<file path="config.mk">
export PLATFORM = asap7
export DESIGN_NAME = seg_display_decoder
export DESIGN_NICKNAME = d
export VERILOG_FILES = /design/src/rtl/seg_display_decoder.sv
export SDC_FILE = /design/constraint.sdc
export NUM_CORES = 1
export LEC_CHECK = 0
export BUFFER_PORTS_ARGS = -buffer_cell BUFx4_ASAP7_75t_R
export CORE_ASPECT_RATIO = 0.5
export CORE_MARGIN = 1.5
export CORE_UTILIZATION = 33
export CORNER = WC
export CTS_CLUSTER_DIAMETER = 50
export DETAILED_ROUTE_END_ITERATION = 16
export GPL_ROUTABILITY_DRIVEN = 1
export SLEW_MARGIN = 20
export SYNTH_ARGS = -nofsm -noshare
export SYNTH_HDL_FRONTEND = slang
export SYNTH_SLANG_ARGS = --single-unit
</file>
<file path="constraint.sdc">
# times in ps, capacitances in fF
create_clock -name clk -period 1420 [get_ports clk]
set_input_delay 284 -clock clk [delete_from_list [all_inputs] [get_ports clk]]
set_output_delay 284 -clock clk [all_outputs]
set_load 5 [all_outputs]
</file>
<file path="src/rtl/seg_display_decoder.sv">
// seg_display_decoder: passive monitor for the active-low 7-segment bus.
// Waits for each {an_n, seg_n} sample to hold steady, decodes it to a hex nibble
// per anode position, flags illegal patterns, and checks that digit 0 walks the
// 1 -> 7 -> 0 -> 1 display sequence.
module seg_display_decoder #(
  parameter int unsigned STABLE_CYCLES = 4
) (
  input  logic        clk,
  input  logic        RST,
  input  logic [6:0]  seg_n,
  input  logic [3:0]  an_n,
  output logic [15:0] digit_val,
  output logic [3:0]  digit_valid,
  output logic        upd_pulse,
  output logic [1:0]  upd_idx,
  output logic        bad_pulse,
  output logic        bad_sticky,
  output logic [1:0]  seq_state,
  output logic        seq_err,
  output logic [7:0]  err_count,
  output logic [7:0]  loop_count
);

  localparam logic [7:0] STAB_MAX = 8'(STABLE_CYCLES);
  localparam logic [7:0] STAB_PRE = 8'(STABLE_CYCLES - 1);

  typedef enum logic [1:0] {
    SYNC = 2'd0,
    EXP7 = 2'd1,
    EXP0 = 2'd2,
    EXP1 = 2'd3
  } seq_t;

  // Returns {legal, nibble} for an active-low a..g pattern.
  function automatic logic [4:0] decode_seg(input logic [6:0] p);
    case (p)
      7'b0000001: return {1'b1, 4'h0};
      7'b1001111: return {1'b1, 4'h1};
      7'b0010010: return {1'b1, 4'h2};
      7'b0000110: return {1'b1, 4'h3};
      7'b1001100: return {1'b1, 4'h4};
      7'b0100100: return {1'b1, 4'h5};
      7'b0100000: return {1'b1, 4'h6};
      7'b0001111: return {1'b1, 4'h7};
      7'b0000000: return {1'b1, 4'h8};
      7'b0000100: return {1'b1, 4'h9};
      7'b0001000: return {1'b1, 4'hA};
      7'b1100000: return {1'b1, 4'hB};
      7'b0110001: return {1'b1, 4'hC};
      7'b1000010: return {1'b1, 4'hD};
      7'b0110000: return {1'b1, 4'hE};
      7'b0111000: return {1'b1, 4'hF};
      default:    return 5'b0_0000;
    endcase
  endfunction

  // Returns {exactly_one_low, index} for the active-low anode vector.
  function automatic logic [2:0] decode_an(input logic [3:0] a);
    case (a)
      4'b1110: return {1'b1, 2'd0};
      4'b1101: return {1'b1, 2'd1};
      4'b1011: return {1'b1, 2'd2};
      4'b0111: return {1'b1, 2'd3};
      default: return 3'b000;
    endcase
  endfunction

  logic [10:0] s_cur;
  logic [7:0]  stab_cnt;
  logic [10:0] bus_now;
  logic        changed;
  logic        accept;
  logic [2:0]  an_dec;
  logic [4:0]  seg_dec;
  logic        is_blank;
  logic        acc_ok;
  logic [1:0]  acc_idx;
  logic [3:0]  acc_nib;
  logic        last0_valid;
  logic [3:0]  last0_val;
  logic        seq_in;
  seq_t        state;

  // Comparing the incoming sample against s_cur is the same as comparing the
  // next s_cur against the next s_prev, so the count lines up with the sample
  // register without keeping a separate s_prev copy.
  assign bus_now  = {an_n, seg_n};
  assign changed  = (bus_now != s_cur);
  assign accept   = !changed && (stab_cnt == STAB_PRE);
  assign an_dec   = decode_an(s_cur[10:7]);
  assign seg_dec  = decode_seg(s_cur[6:0]);
  assign is_blank = (s_cur[6:0] == 7'b1111111);
  assign acc_ok   = accept && an_dec[2];
  assign acc_idx  = an_dec[1:0];
  assign acc_nib  = seg_dec[3:0];
  assign seq_in   = acc_ok && (acc_idx == 2'd0) && seg_dec[4] &&
                    (!last0_valid || (acc_nib != last0_val));
  assign seq_state = state;

  // Sample the bus and count how long it has held the same value.
  always_ff @(posedge clk) begin
    if (RST) begin
      s_cur    <= '1;
      stab_cnt <= 8'd0;
    end else begin
      s_cur <= bus_now;
      if (changed)
        stab_cnt <= 8'd1;
      else if (stab_cnt != STAB_MAX)
        stab_cnt <= stab_cnt + 8'd1;
    end
  end

  // On each accept, update the addressed digit and raise the strobes.
  always_ff @(posedge clk) begin
    if (RST) begin
      digit_val   <= 16'h0000;
      digit_valid <= 4'b0000;
      upd_pulse   <= 1'b0;
      upd_idx     <= 2'd0;
      bad_pulse   <= 1'b0;
      bad_sticky  <= 1'b0;
    end else begin
      upd_pulse <= acc_ok;
      bad_pulse <= 1'b0;
      if (acc_ok) begin
        upd_idx <= acc_idx;
        if (seg_dec[4]) begin
          digit_val[{acc_idx, 2'b00} +: 4] <= acc_nib;
          digit_valid[acc_idx]             <= 1'b1;
        end else if (is_blank) begin
          digit_valid[acc_idx] <= 1'b0;
        end else begin
          digit_valid[acc_idx] <= 1'b0;
          bad_pulse            <= 1'b1;
          bad_sticky           <= 1'b1;
        end
      end
    end
  end

  // Track digit 0 through the 1 -> 7 -> 0 -> 1 loop; held repeats are filtered.
  always_ff @(posedge clk) begin
    if (RST) begin
      state       <= SYNC;
      seq_err     <= 1'b0;
      err_count   <= 8'd0;
      loop_count  <= 8'd0;
      last0_valid <= 1'b0;
      last0_val   <= 4'h0;
    end else begin
      seq_err <= 1'b0;
      if (seq_in) begin
        last0_valid <= 1'b1;
        last0_val   <= acc_nib;
        case (state)
          SYNC: begin
            if (acc_nib == 4'h1)
              state <= EXP7;
          end
          EXP7: begin
            if (acc_nib == 4'h7) begin
              state <= EXP0;
            end else begin
              seq_err <= 1'b1;
              if (err_count != 8'hFF)
                err_count <= err_count + 8'd1;
              state <= (acc_nib == 4'h1) ? EXP7 : SYNC;
            end
          end
          EXP0: begin
            if (acc_nib == 4'h0) begin
              state      <= EXP1;
              loop_count <= loop_count + 8'd1;
            end else begin
              seq_err <= 1'b1;
              if (err_count != 8'hFF)
                err_count <= err_count + 8'd1;
              state <= (acc_nib == 4'h1) ? EXP7 : SYNC;
            end
          end
          EXP1: begin
            if (acc_nib == 4'h1) begin
              state <= EXP7;
            end else begin
              seq_err <= 1'b1;
              if (err_count != 8'hFF)
                err_count <= err_count + 8'd1;
              state <= SYNC;
            end
          end
          default: state <= SYNC;
        endcase
      end
    end
  end

endmodule

</file>
Yosys cells after proc, flatten, opt, wreduce, memory -nomap -nowiden --
Index checks and enable logic that the tools add are counted.
Storage, ports and cells: flip-flop bits (word level) 68, input bits 13, logic and storage cells 110
Cells by class: add/sub/neg operators 4, magnitude comparators 2, equal/unequal tests 34, shifts and indexed selects 2, muxes and demuxes 23, bitwise logic cells 7, reductions and logical operators 23
Operators by type and width (number):
- 5-bit one-hot mux with 16 select lines | 1
- 7-bit by 6-bit == test with 1-bit output, second input constant | 5
- 7-bit == test, second input constant | 5
- 8-bit 2-to-1 mux | 4
- 8-bit by 1-bit adder with 8-bit output, second input constant | 3
- 8-bit one-hot mux with 3 select lines | 1
- 16-bit bitwise mux | 1
- 4-bit by 6-bit variable shift with 16-bit output, first input constant | 1
- 4-bit by 6-bit variable part select with 16-bit output | 1
- 7-bit by 3-bit == test with 1-bit output, second input constant | 2
- 7-bit by 4-bit == test with 1-bit output, second input constant | 2
- 4-bit == test, second input constant | 3
- 3-bit one-hot mux with 4 select lines | 1
- 11-bit inequality test | 1
- 4-bit by 3-bit == test with 1-bit output, second input constant | 2
- 8-bit by 2-bit == test with 1-bit output, second input constant | 1
- 1-bit 2-to-1 mux | 8
- 2-bit inequality test, second input constant | 4
- 8-bit by 3-bit inequality test with 1-bit output, second input constant | 1
- 8-bit inequality test, second input constant | 1
- 2-bit one-hot mux with 4 select lines | 1
- 7-bit by 1-bit == test with 1-bit output, second input constant | 1
- 7-bit by 5-bit == test with 1-bit output, second input constant | 1
- 7-bit logical NOT | 1
- other kinds (27) | 43

Logic depth before layout (Yosys ltp) --
Gate-level depths: netlist (run 1).
word-level depth 9, gate-level depth with buffers 10, depth with buffers taken out 8

Worst setup path after synthesis (run 1) --
OpenSTA, ideal clock, no wires.
path kind input to register, start input seg_n[4], end register loop_count[5], setup time 28.9 ps, arrival 685.2 ps, slack 705.9 ps, stages 8, buffers on the path 0, cell sequence XOR2x2 -> AND4x1 -> AND5x1 -> AND3x1 -> AND2x2 -> OA21x2 -> AND4x1 -> OA21x2
Between the ends: longest elaborated chain between the ends 8
Ends and longest elaborated chain:
- start, declared | RTL line 10 | input logic [6:0] seg_n,
- 11-bit inequality test | RTL line 88 | assign changed = (bus_now != s_cur);
- 1-bit logical NOT | RTL line 89 | assign accept = !changed && (stab_cnt == STAB_PRE);
- 1-bit logical AND | RTL line 89
- 1-bit logical AND | RTL line 93 | assign acc_ok = accept && an_dec[2];
- 1-bit logical AND (3 in series) | RTL line 96 | assign seq_in = acc_ok && (acc_idx == 2'd0) && seg_dec[4] &&
- 3-bit AND reduction (no line)
- end signal, assigned | RTL line 174 | loop_count <= loop_count + 8'd1;
- end, declared | RTL line 21 | output logic [7:0] loop_count
Every way passes these cells. A chain may end at the register's enable or synchronous reset.

Worst setup path after layout (run 1) --
start register s_cur[6], end register err_count[3]
Between the ends: longest elaborated chain between the ends 8
Ends and longest elaborated chain:
- start, declared | RTL line 68 | logic [10:0] s_cur;
- start signal, assigned | RTL line 106 | s_cur <= bus_now;
- parallel branches: the longest is 7 deep, another holds 5-bit one-hot mux with 16 select lines
- 5-bit AND reduction (no line) *
- end signal, assigned | RTL line 167 | err_count <= err_count + 8'd1;
- end signal, assigned | RTL line 178 | err_count <= err_count + 8'd1;
- end signal, assigned | RTL line 188 | err_count <= err_count + 8'd1;
- end, declared | RTL line 20 | output logic [7:0] err_count,
Every way passes the cells marked *.

==> results.ini, run 1 <==
[sta]
timing_hold_violations_final=0
total_of_endpoints_with_negative_setup_slack_in_the_final_report=0
worst_slew_margin_rel_pct=28.1
period_minus_slack_ps=726
final_max_slew_viol_count=0
worst_pin_slew_ps=230
grt_setup_unrepaired=false
finalSetupTns_ps=0
clock_skew_ps=6.71
final_min_period_over_clock_period_pct=51.1
max_fclk_mhz=1380

[route]
detailedRoute.firstPassIterationCount=3
vias_per_instance=7.19
routed_vias=4024
avgRoutedWirePerCell_um=2.00
first_iter_violations=103
drt_wl_total_um=1120
drtAntennaViolNets=0
remaining_drc_errors=0

[synthesis]
seq_area_frac_synth_pct=35.2
synth.lib_cells_used.distinct=34
synth-seq-cells=68
postSynthNetCount=479
synth_warnings=1
synth.cell_area_um2=56.3
synth.avg_cell_area_um2=0.121
syn-instance-count=466
synth_flop_cell=DFFHQNx1_ASAP7_75t_R
synth-async-reset-ratio_pct=0

[critical_path]
cp_data_arrival_time_ps=812
crit_path_start_kind=register
critPathKind=register to register
cp_max_fo=16
worstPathRequired_ps=1506
cpMaxStageDelayCell=DFFHQNx1_ASAP7_75t_R
timing.critical_path.to_type=register
cpPeakStageDelay_ps=151
path_cells=INVx1 -> AND5x1 -> OR4x1 -> OR4x1 -> AND5x1 -> OA211x2 -> AO21x1 -> OA211x2

[grt]
grt_start_max_net_pins=45
grt_remaining_overflow=0
global_route.usage.total_pct=5.25
grt_first_pass_wirelength_um=1770
first_global_vias=3621

[cts]
postCtsHoldBufs=0
cts-buffers-inserted=9
insertion_delay_ps=91
clkSlewWorstSetupHoldPaths_ps=33
cts.sink_count=68
cts_root_buf=BUFx4_ASAP7_75t_R
post_cts.resized_instances=0
cts.htree.levels=3
clock_tree.buffer_depth=2
clock_tree_from_tritoncts=built
cts.repair_timing.setup_buffer_count=0

[cells_and_area]
fin_cells=560
area_growth_pct=10.4
finish.instance_area_um2=62.2
num_antenna_cells=0
layout.nets=505
drive_above_1_share_pct=34.8
fraction_of_the_core_area_covered_by_cells_at_the_end_of_the_flow_pct=37.9

[pwr]
peakVddDrop_uv=347
power.total_uw=82.7
total_leakage_power_uw=0.923
pwr_density_cell_nw_per_um2=1330

[placement]
placed_cells=547
gpl.final_weighted_congestion=0.560
placedInstanceArea_um2=60.6
port_buffers=56
dp_hpwl_um=848

[floorplanning]
die_y_um=12.2
fp.dieW_um=21.5
core-area_um2=164
num_rows=33
initial_core_util_pct=34.3
pin_count=57
fp.dieArea_um2=263

[min_path]
worst_hold_path_type=register to register

[status]
outcome=finished, final reports clean

[job]
drv.max_cap_violation_count=0

cells by family (layout without fill, tap and decap cells):
| family | Yosys count | count (layout) | share of synthesized area (%) |
|---|---|---|---|
| buf+inv | 108 | 136 | 11.1 |
| compound gates | 85 | 85 | 16.7 |
| simple gates | 187 | 187 | 31.9 |
| xor+xnor | 18 | 18 | 5.13 |
| flops | 68 | 68 | 35.2 |
layout by cell type (no fill, tap or decap), drive strengths merged, types with 14 or more instances in the layout:
| cell type | netlist | routed |
|---|---|---|
| AO21 | 20 | 20 |
| AOI21 | 14 | 14 |
| OA21 | 18 | 18 |
| XOR2 | 16 | 16 |
| AND2 | 18 | 18 |
| BUF | 41 | 68 |
| AND3 | 35 | 35 |
| OR3 | 16 | 16 |
| NAND2 | 25 | 25 |
| OA211 | 25 | 25 |
| OR2 | 20 | 20 |
| AND4 | 18 | 18 |
| NOR2 | 18 | 18 |
| DFFHQN | 68 | 68 |
| INV | 67 | 68 |
synthesized netlist by cell type (all sizes together), types with 3 or more instances:
cell / number / area share, %
BUF: 41 / 5.9
AO21: 20 / 3.1
AND4: 18 / 3.3
AND5: 11 / 2.3
DFFHQN: 68 / 35
NAND3: 5 / 1.4
XOR2: 16 / 4.6
NAND2: 25 / 3.9
INV: 67 / 5.2
OA211: 25 / 5.2
AOI21: 14 / 2.9
OR4: 12 / 2.2
OA21: 18 / 3.3
NOR2: 18 / 2.8
AND2: 18 / 2.9
NOR3: 3 / 0.85
AND3: 35 / 5.5
OR2: 20 / 3.1
OR3: 16 / 2.5
OR5: 6 / 1.2
layout make-up:
type                    count  area (um2)
fillers                   804         102
multi-input cells         290        30.2
flip-flops and latches     68        19.8
repair buffers             56        5.72
inverters                  67        2.95
well taps                  66        1.92
clock buffers              12        1.44
clock inverters             1      0.0729
worst paths after layout:
check | from | slack [ps] | depth (start not counted) | to
setup / recovery | s_cur[6]$_SDFF_PP1_ | 694 | 8 | err_count[3]$_SDFFE_PP0P_
hold reg to reg | last0_val[1]$_SDFFE_PP0P_ | 78 | 1 | last0_val[1]$_SDFFE_PP0P_
setup reg to reg | s_cur[6]$_SDFF_PP1_ | 694 | 8 | err_count[3]$_SDFFE_PP0P_
hold / removal | last0_val[1]$_SDFFE_PP0P_ | 78 | 1 | last0_val[1]$_SDFFE_PP0P_
registers in the layout, summed over array words and instances, names as in the netlist:
signal       count
s_cur           11
err_count        8
digit_valid      4
bad_sticky       1
stab_cnt         8
last0_val        4
upd_pulse        1
bad_pulse        1
seq_state        2
last0_valid      1
loop_count       8
seq_err          1
digit_val       16
upd_idx          2
power breakdown:
group          internal, uW  total, uW  switching [uW]
clock network          14.7       30.0            15.2
logic                  3.08       6.43            2.64
registers              44.7       46.2            1.36
critical path, delay by kind of cell, from the launching register on:
family          cells  cell delay [ps]
simple gates        4              310
buf+inv             1               68
compound gates      3              185
flops               1              151
per-layer routing:
layer	up-vias	wire length, um	GRT usage, %	share of wire, %
M6	0	0	0	0
M5	0	31	1.25	2.8
M1	1630	-	-	-
M2	2163	520	13.0	46
M7	-	0	0	0
M3	185	489	9.50	44
M4	46	78	1.83	7.0
metrics by stage:
step	worst slack (ps)	hold slack [ps]
floorplan	706	74.7
global placement	641	78.8
detailed placement	635	79.0
CTS	698	79.9
global route	672	81.2
finish	694	78.5
No activity file was read; power rests on OpenSTA's default activity.
==> run 2: changes to the inputs <==
==> constraint.sdc (replaced) <==
# times in ps, capacitances in fF
create_clock -name clk -period 648 [get_ports clk]
set_input_delay 129.6 -clock clk [delete_from_list [all_inputs] [get_ports clk]]
set_output_delay 129.6 -clock clk [all_outputs]
set_load 5 [all_outputs]
==> run 2 against run 1 <==
  * Clock-buffer cell count rose by 2
  * Utilization rose by 1.2 points
  * Register-to-register slack got worse by 670 ps
  * Largest cell class unchanged
  * Clock skew fell by 0.13 ps
  * Combinational power rose by 150%
  * Wire length rose by 2.6%
  * Final area rose by 3.1%
  * Via count rose by 1.8%
  * Sequential power rose by 120%
  * Non-clock buffer count rose by 26
==> results.ini, run 2 (synthesized netlist as in run 1, its figures left out) <==
[floorplanning]
die_y_um=12.2  ; unchanged
fp.dieArea_um2=263  ; unchanged
core-area_um2=164  ; unchanged
pin_count=57  ; unchanged
initial_core_util_pct=34.3  ; unchanged
num_rows=33  ; unchanged
fp.dieW_um=21.5  ; unchanged

[critical_path]
critPathMostFrequentCell=AND3x1_ASAP7_75t_R
worstRegToRegCells=9  ; +1
critPathKind=register to register
cpMaxStageDelayCell=DFFHQNx1_ASAP7_75t_R
path_delay_family=simple AND/OR/NAND/NOR gates
cp_data_arrival_time_ps=700  ; -112 ps
timing.critical_path.to_type=register
critPathBufInv=1  ; unchanged
cpPeakStageDelay_ps=114  ; -37 ps
crit_path_start_kind=register
worstPathRequired_ps=720  ; -787 ps
timing.rr.end=loop_count[0]$_SDFFE_PP0P_
reg2reg_setup_slack_ps=20  ; -675 ps
regToRegStartpoint=s_cur[6]$_SDFF_PP1_
cp_max_fo=13  ; -3
path_cells=BUFx2 -> AND3x1 -> AND4x1 -> NOR3x1 -> AND3x1 -> OR5x1 -> OA211x2 -> XNOR2x2 -> AND2x2

[cells_and_area]
layout.cells.most_common_list=66 x INVx1_ASAP7_75t_R, 66 x DFFHQNx1_ASAP7_75t_R, 65 x BUFx4_ASAP7_75t_R, 34 x AND3x1_ASAP7_75t_R, 26 x BUFx2_ASAP7_75t_R
regMostFlops=digit_val
finish.instance_area_um2=64.1  ; +3.1%
layout.nets=531  ; +5.1%
drive_above_1_share_pct=38.7  ; +3.9 points
fin_cells=588  ; +5.0%
area_growth_pct=13.9
number_of_flip_flops_in_the_largest_register=16  ; unchanged
fraction_of_the_core_area_covered_by_cells_at_the_end_of_the_flow_pct=39.1  ; +1.2 points
num_antenna_cells=0  ; unchanged
reg.largest.list=digit_val x16, s_cur x11

[placement]
dp_hpwl_um=899  ; +6.1%
placed_cells=573  ; +4.8%
placedInstanceArea_um2=62.6  ; +3.2%
port_buffers=56  ; unchanged
gpl.final_weighted_congestion=0.562  ; +0.48%

[grt]
grt_start_max_net_pins=31  ; -31%
grt_remaining_overflow=0  ; unchanged
first_global_vias=3800  ; +4.9%
global_route.usage.total_pct=5.44  ; +0.20 points
grt_first_pass_wirelength_um=1850  ; +4.2%

[sta]
final_max_slew_viol_count=0  ; unchanged
clock_skew_ps=6.58  ; -0.130 ps
finalSetupTns_ps=0  ; unchanged
final_min_period_over_clock_period_pct=96.9  ; +46 points
max_fclk_mhz=1590  ; +16%
worst_slew_margin_rel_pct=46.3  ; +18 points
total_of_endpoints_with_negative_setup_slack_in_the_final_report=0  ; unchanged
worst_pin_slew_ps=172  ; -58.4 ps
hold_slack_ps=78.4  ; -0.0450 ps
timing_hold_violations_final=0  ; unchanged
period_minus_slack_ps=628  ; -97.4 ps
grt_setup_unrepaired=false

[route]
drt_wl_total_um=1150  ; +2.6%
routed_vias=4098  ; +1.8%
first_iter_violations=99  ; -3.9%
detailedRoute.firstPassIterationCount=3  ; unchanged
vias_per_instance=6.97  ; -3.0%
remaining_drc_errors=0  ; unchanged
drtAntennaViolNets=0  ; unchanged
avgRoutedWirePerCell_um=1.95  ; -2.3%

[cts]
clock_tree_from_tritoncts=built
cts-buffers-inserted=9  ; unchanged
cts_root_buf=BUFx4_ASAP7_75t_R
insertion_delay_ps=92  ; +2 ps
cts.sink_count=68  ; unchanged
clkSlewWorstSetupHoldPaths_ps=35  ; +2 ps
clock_tree.buffer_depth=2  ; unchanged
cts.htree.levels=3  ; unchanged

[job]
drv.max_cap_violation_count=0  ; unchanged

[pwr]
total_leakage_power_uw=0.967  ; +4.7%
pwr_density_cell_nw_per_um2=2780  ; +110%
peakVddDrop_uv=941  ; +170%

[min_path]
timing.hold.worst.start=last0_val[1]$_SDFFE_PP0P_
hold-path-cell-count=1  ; unchanged
worst_hold_path_type=register to register
min_delay_worst_endpoint=last0_val[1]$_SDFFE_PP0P_

[status]
outcome=finished, final reports clean

==> run 2: timing repair <==
action	in CTS	in global routing
endpoints found under the setup margin	0	3
hold buffers	0	0
setup buffers	0	0
resized for setup	0	2
endpoints found under the hold margin	0	0
==> run 2: cell type report <==
class	instances	area (um2)
sequential	68	19.9
fill	825	100
tap	66	1.92
inverter	67	2.95
timing repair buffer	82	7.64
clock buffer	14	1.41
clock inverter	1	0.0729
multi-input combinational	290	30.2
==> run 2: per-stage QoR <==
| stage | setup slack (ps) | total power, uW |
|---|---|---|
| 6_report | 19.9 | 178 |
| 5_1_grt | 1.21 | 183 |
| 3_5_place_dp | 16.2 | 119 |
| 3_3_place_gp | 19.5 | 119 |
| 4_1_cts | 15.8 | 179 |
| 2_1_floorplan | 47.7 | 116 |
==> run 2: how the worst max path moves through the flow <==
stage                     slack, ps                         end                start  cells after the start
after floorplan                  48  loop_count[6]$_SDFFE_PP0P_  s_cur[6]$_SDFF_PP1_                     10
final                            20  loop_count[0]$_SDFFE_PP0P_  s_cur[6]$_SDFF_PP1_                      9
after global routing              1  loop_count[0]$_SDFFE_PP0P_  s_cur[6]$_SDFF_PP1_                      9
after detailed placement         16  loop_count[0]$_SDFFE_PP0P_  s_cur[5]$_SDFF_PP1_                      9
after global placement           20  loop_count[0]$_SDFFE_PP0P_  s_cur[4]$_SDFF_PP1_                      8
after CTS                        16  loop_count[0]$_SDFFE_PP0P_  s_cur[5]$_SDFF_PP1_                      9
==> run 2: report_power, final <==
| group | internal [uW] | leakage (uW) | switching (uW) |
|---|---|---|---|
| sequential | 98.0 | 0.181 | 1.71 |
| clock | 28.9 | 0.0235 | 33.8 |
| combinational | 7.60 | 0.763 | 7.44 |
==> run 2: metal layers <==
| layer | up-vias | wire length, um | global-route usage (%) | share of wire, % |
|---|---|---|---|---|
| M1 | 1684 | - | - | - |
| M2 | 2156 | 509 | 13.2 | 44 |
| M3 | 212 | 508 | 9.78 | 44 |
| M4 | 46 | 104 | 2.25 | 9.1 |
| M5 | 0 | 27 | 1.38 | 2.3 |
| M6 | 0 | 0 | 0 | 0 |
| M7 | - | 0 | 0 | 0 |
==> run 3: changes to the inputs <==
--- a/config.mk
+++ b/config.mk
@@ -8,7 +8,7 @@
 export BUFFER_PORTS_ARGS = -buffer_cell BUFx4_ASAP7_75t_R
 export CORE_ASPECT_RATIO = 0.5
 export CORE_MARGIN = 1.5
-export CORE_UTILIZATION = 33
+export CORE_UTILIZATION = 30
 export CORNER = WC
 export CTS_CLUSTER_DIAMETER = 50
 export DETAILED_ROUTE_END_ITERATION = 16
==> run 3 against run 2 <==
  * Flip-flop and latch count unchanged
  * Utilization decreased by 3.5 points
  * Non-clock buffer count increased by 1
  * Via count increased by 1.6%
  * Combinational power about the same
  * Hold slack got worse by 0.19 ps
  * Largest cell class unchanged
  * Largest power group unchanged
  * Highest routed layer unchanged
==> results.ini, run 3 (synthesized netlist as in run 1, its figures left out) <==
[critical_path]
cp_max_fo=13  ; unchanged
worstPathRequired_ps=720  ; about the same
reg2reg_setup_slack_ps=15  ; -5 ps
critPathKind=register to register
regToRegStartpoint=s_cur[4]$_SDFF_PP1_
worstRegToRegCells=8  ; -1
crit_path_start_kind=register
timing.rr.end=loop_count[0]$_SDFFE_PP0P_
cp_data_arrival_time_ps=705  ; +5 ps
worst_setup_path_startpoint=s_cur[4]$_SDFF_PP1_
timing.critical_path.to_type=register

[sta]
finalSetupTns_ps=0  ; unchanged
final_max_slew_viol_count=0  ; unchanged
max_fclk_mhz=1580  ; -0.74%
timing_hold_violations_final=0  ; unchanged
period_minus_slack_ps=633  ; +4.68 ps
final_min_period_over_clock_period_pct=97.6  ; +0.72 points
final_critical_path_setup_slack_ps=15.2  ; -4.68 ps
total_of_endpoints_with_negative_setup_slack_in_the_final_report=0  ; unchanged
worst_slew_margin_rel_pct=66.0  ; +20 points
worst_pin_slew_ps=109  ; -63.0 ps
clock_skew_ps=7.17  ; +0.585 ps
grt_setup_unrepaired=false

[cells_and_area]
area_growth_pct=15.3
number_of_flip_flops_in_the_largest_register=16  ; unchanged
regMostFlops=digit_val
reg.largest.list=digit_val x16, s_cur x11
finish.instance_area_um2=64.9  ; +1.2%
fin_cells=594  ; +1.0%
drive_above_1_share_pct=38.9  ; +0.23 points
fraction_of_the_core_area_covered_by_cells_at_the_end_of_the_flow_pct=35.5  ; -3.5 points
layout.nets=532  ; +0.19%
layout.cells.most_common_list=66 x INVx1_ASAP7_75t_R, 66 x DFFHQNx1_ASAP7_75t_R, 65 x BUFx4_ASAP7_75t_R, 34 x AND3x1_ASAP7_75t_R
num_antenna_cells=0  ; unchanged

[cts]
clock_tree.buffer_depth=2  ; unchanged
postCtsHoldBufs=0  ; unchanged
cts.htree.levels=3  ; unchanged
clock_tree_from_tritoncts=built
cts-buffers-inserted=9  ; unchanged
clkSlewWorstSetupHoldPaths_ps=34  ; about the same
insertion_delay_ps=93  ; about the same
cts.sink_count=68  ; unchanged
cts_root_buf=BUFx4_ASAP7_75t_R

[min_path]
timing.hold.worst.start=digit_val[1]$_SDFFE_PP0P_
worst_hold_path_type=register to register
min_delay_worst_endpoint=digit_val[1]$_SDFFE_PP0P_
hold-path-cell-count=1  ; unchanged

[job]
drv.max_cap_violation_count=0  ; unchanged

[placement]
gpl.final_weighted_congestion=0.578  ; +2.8%
place_worst_setup_slack_ps=13.5  ; -2.74 ps
placed_cells=577  ; +0.70%
dp_hpwl_um=914  ; +1.6%
placedInstanceArea_um2=62.8  ; +0.33%
port_buffers=56  ; unchanged

[floorplanning]
fp.dieArea_um2=284  ; +8.0%
initial_core_util_pct=30.8  ; -3.5 points
pin_count=57  ; unchanged
fp.dieW_um=22.4  ; +4.2%
die_y_um=12.7  ; +3.7%
core-area_um2=183  ; +11%
num_rows=35  ; +6.1%

[pwr]
p_int_uw=147  ; +9.2%
total_leakage_power_uw=0.983  ; +1.6%
power.share.sequential_pct=51.3  ; -4.7 points
pwr_density_cell_nw_per_um2=2990  ; +7.5%
clockPowerShare_pct=40.4  ; +5.3 points
peakVddDrop_uv=908  ; -3.6%
power.net_switching_uw=46.3  ; +7.7%
comb_power_share_pct=8.3  ; -0.6 points
net_switching_share_of_the_total_power_pct=23.8  ; -0.23 points

[status]
outcome=finished, final reports clean

[route]
avgRoutedWirePerCell_um=1.96  ; +0.28%
detailedRoute.firstPassIterationCount=4  ; +1
routed_vias=4164  ; +1.6%
drt_wl_total_um=1160  ; +1.3%
remaining_drc_errors=0  ; unchanged
drtAntennaViolNets=0  ; unchanged
first_iter_violations=94  ; -5.1%
vias_per_instance=7.01  ; +0.58%

[grt]
grt_start_max_net_pins=29  ; -6.5%
grt_first_pass_wirelength_um=1870  ; +1.5%
global_route.usage.total_pct=5.04  ; -0.40 points
first_global_vias=3814  ; +0.37%
grt_remaining_overflow=0  ; unchanged

[run 3: cell types whose count changed in the layout (fill, tap and decap cells not counted), sizes merged]
cell / change
INV: +3
BUF: -1
[run 3: stage by stage]
stage	total power [uW]	hold WS, ps
final	194	78.2
after detailed placement	120	79.7
after floorplan	116	74.7
after global routing	199	74.5
after CTS	195	78.9
after global placement	119	78.3
[run 3: final cells by class]
class | count | area [um2]
flip-flops and latches | 68 | 19.9
multi-input cells | 290 | 30.2
inverters | 67 | 2.95
repair buffers | 83 | 7.80
clock inverters | 4 | 0.321
well taps | 70 | 2.04
fillers | 857 | 118
clock buffers | 12 | 1.68
[run 3: worst max path at each step]
| stage | cells past startpoint | slack [ps] | to |
|---|---|---|---|
| 6_report | 8 | 15 | loop_count[0]$_SDFFE_PP0P_ |
| 5_1_grt | 9 | 0.8 | loop_count[6]$_SDFFE_PP0P_ |
| 4_1_cts | 8 | 9 | loop_count[0]$_SDFFE_PP0P_ |
| 3_5_place_dp | 8 | 13 | loop_count[6]$_SDFFE_PP0P_ |
| 3_3_place_gp | 8 | 20 | loop_count[0]$_SDFFE_PP0P_ |
| 2_1_floorplan | 10 | 48 | loop_count[6]$_SDFFE_PP0P_ |
[run 3: worst max-delay path, stage by stage (launching register included)]
cell                  delay [ps]
DFFHQNx2_ASAP7_75t_R         130
AND2x2_ASAP7_75t_R            54
AND5x1_ASAP7_75t_R            50
OR3x1_ASAP7_75t_R             67
OA21x2_ASAP7_75t_R            45
OR5x1_ASAP7_75t_R             90
OA211x2_ASAP7_75t_R           88
XNOR2x2_ASAP7_75t_R           56
AND2x2_ASAP7_75t_R            28
[run 3: per-layer routing]
metal / wire length (um) / vias up / global-route usage (%)
M1: - / 1687 / -
M2: 502 / 2220 / 11.5
M3: 526 / 201 / 9.47
M4: 97 / 56 / 2.12
M5: 38 / 0 / 1.56
M6: 0 / 0 / 0
M7: 0 / - / 0
[run 3: what timing repair did]
| action | CTS | global route |
|---|---|---|
| gates resized for setup | 0 | 2 |
| setup endpoints to repair | 0 | 3 |
| setup buffers | 0 | 1 |
[run 3: power by group through the flow]
stage	logic (uW)	clock network (uW)	registers (uW)
floorplan	13.4	0	103
global placement	16.0	0	103
detailed placement	16.1	0	103
CTS	16.1	79.7	99.5
global route	16.9	82.9	99.6
finish	16.1	78.3	99.6
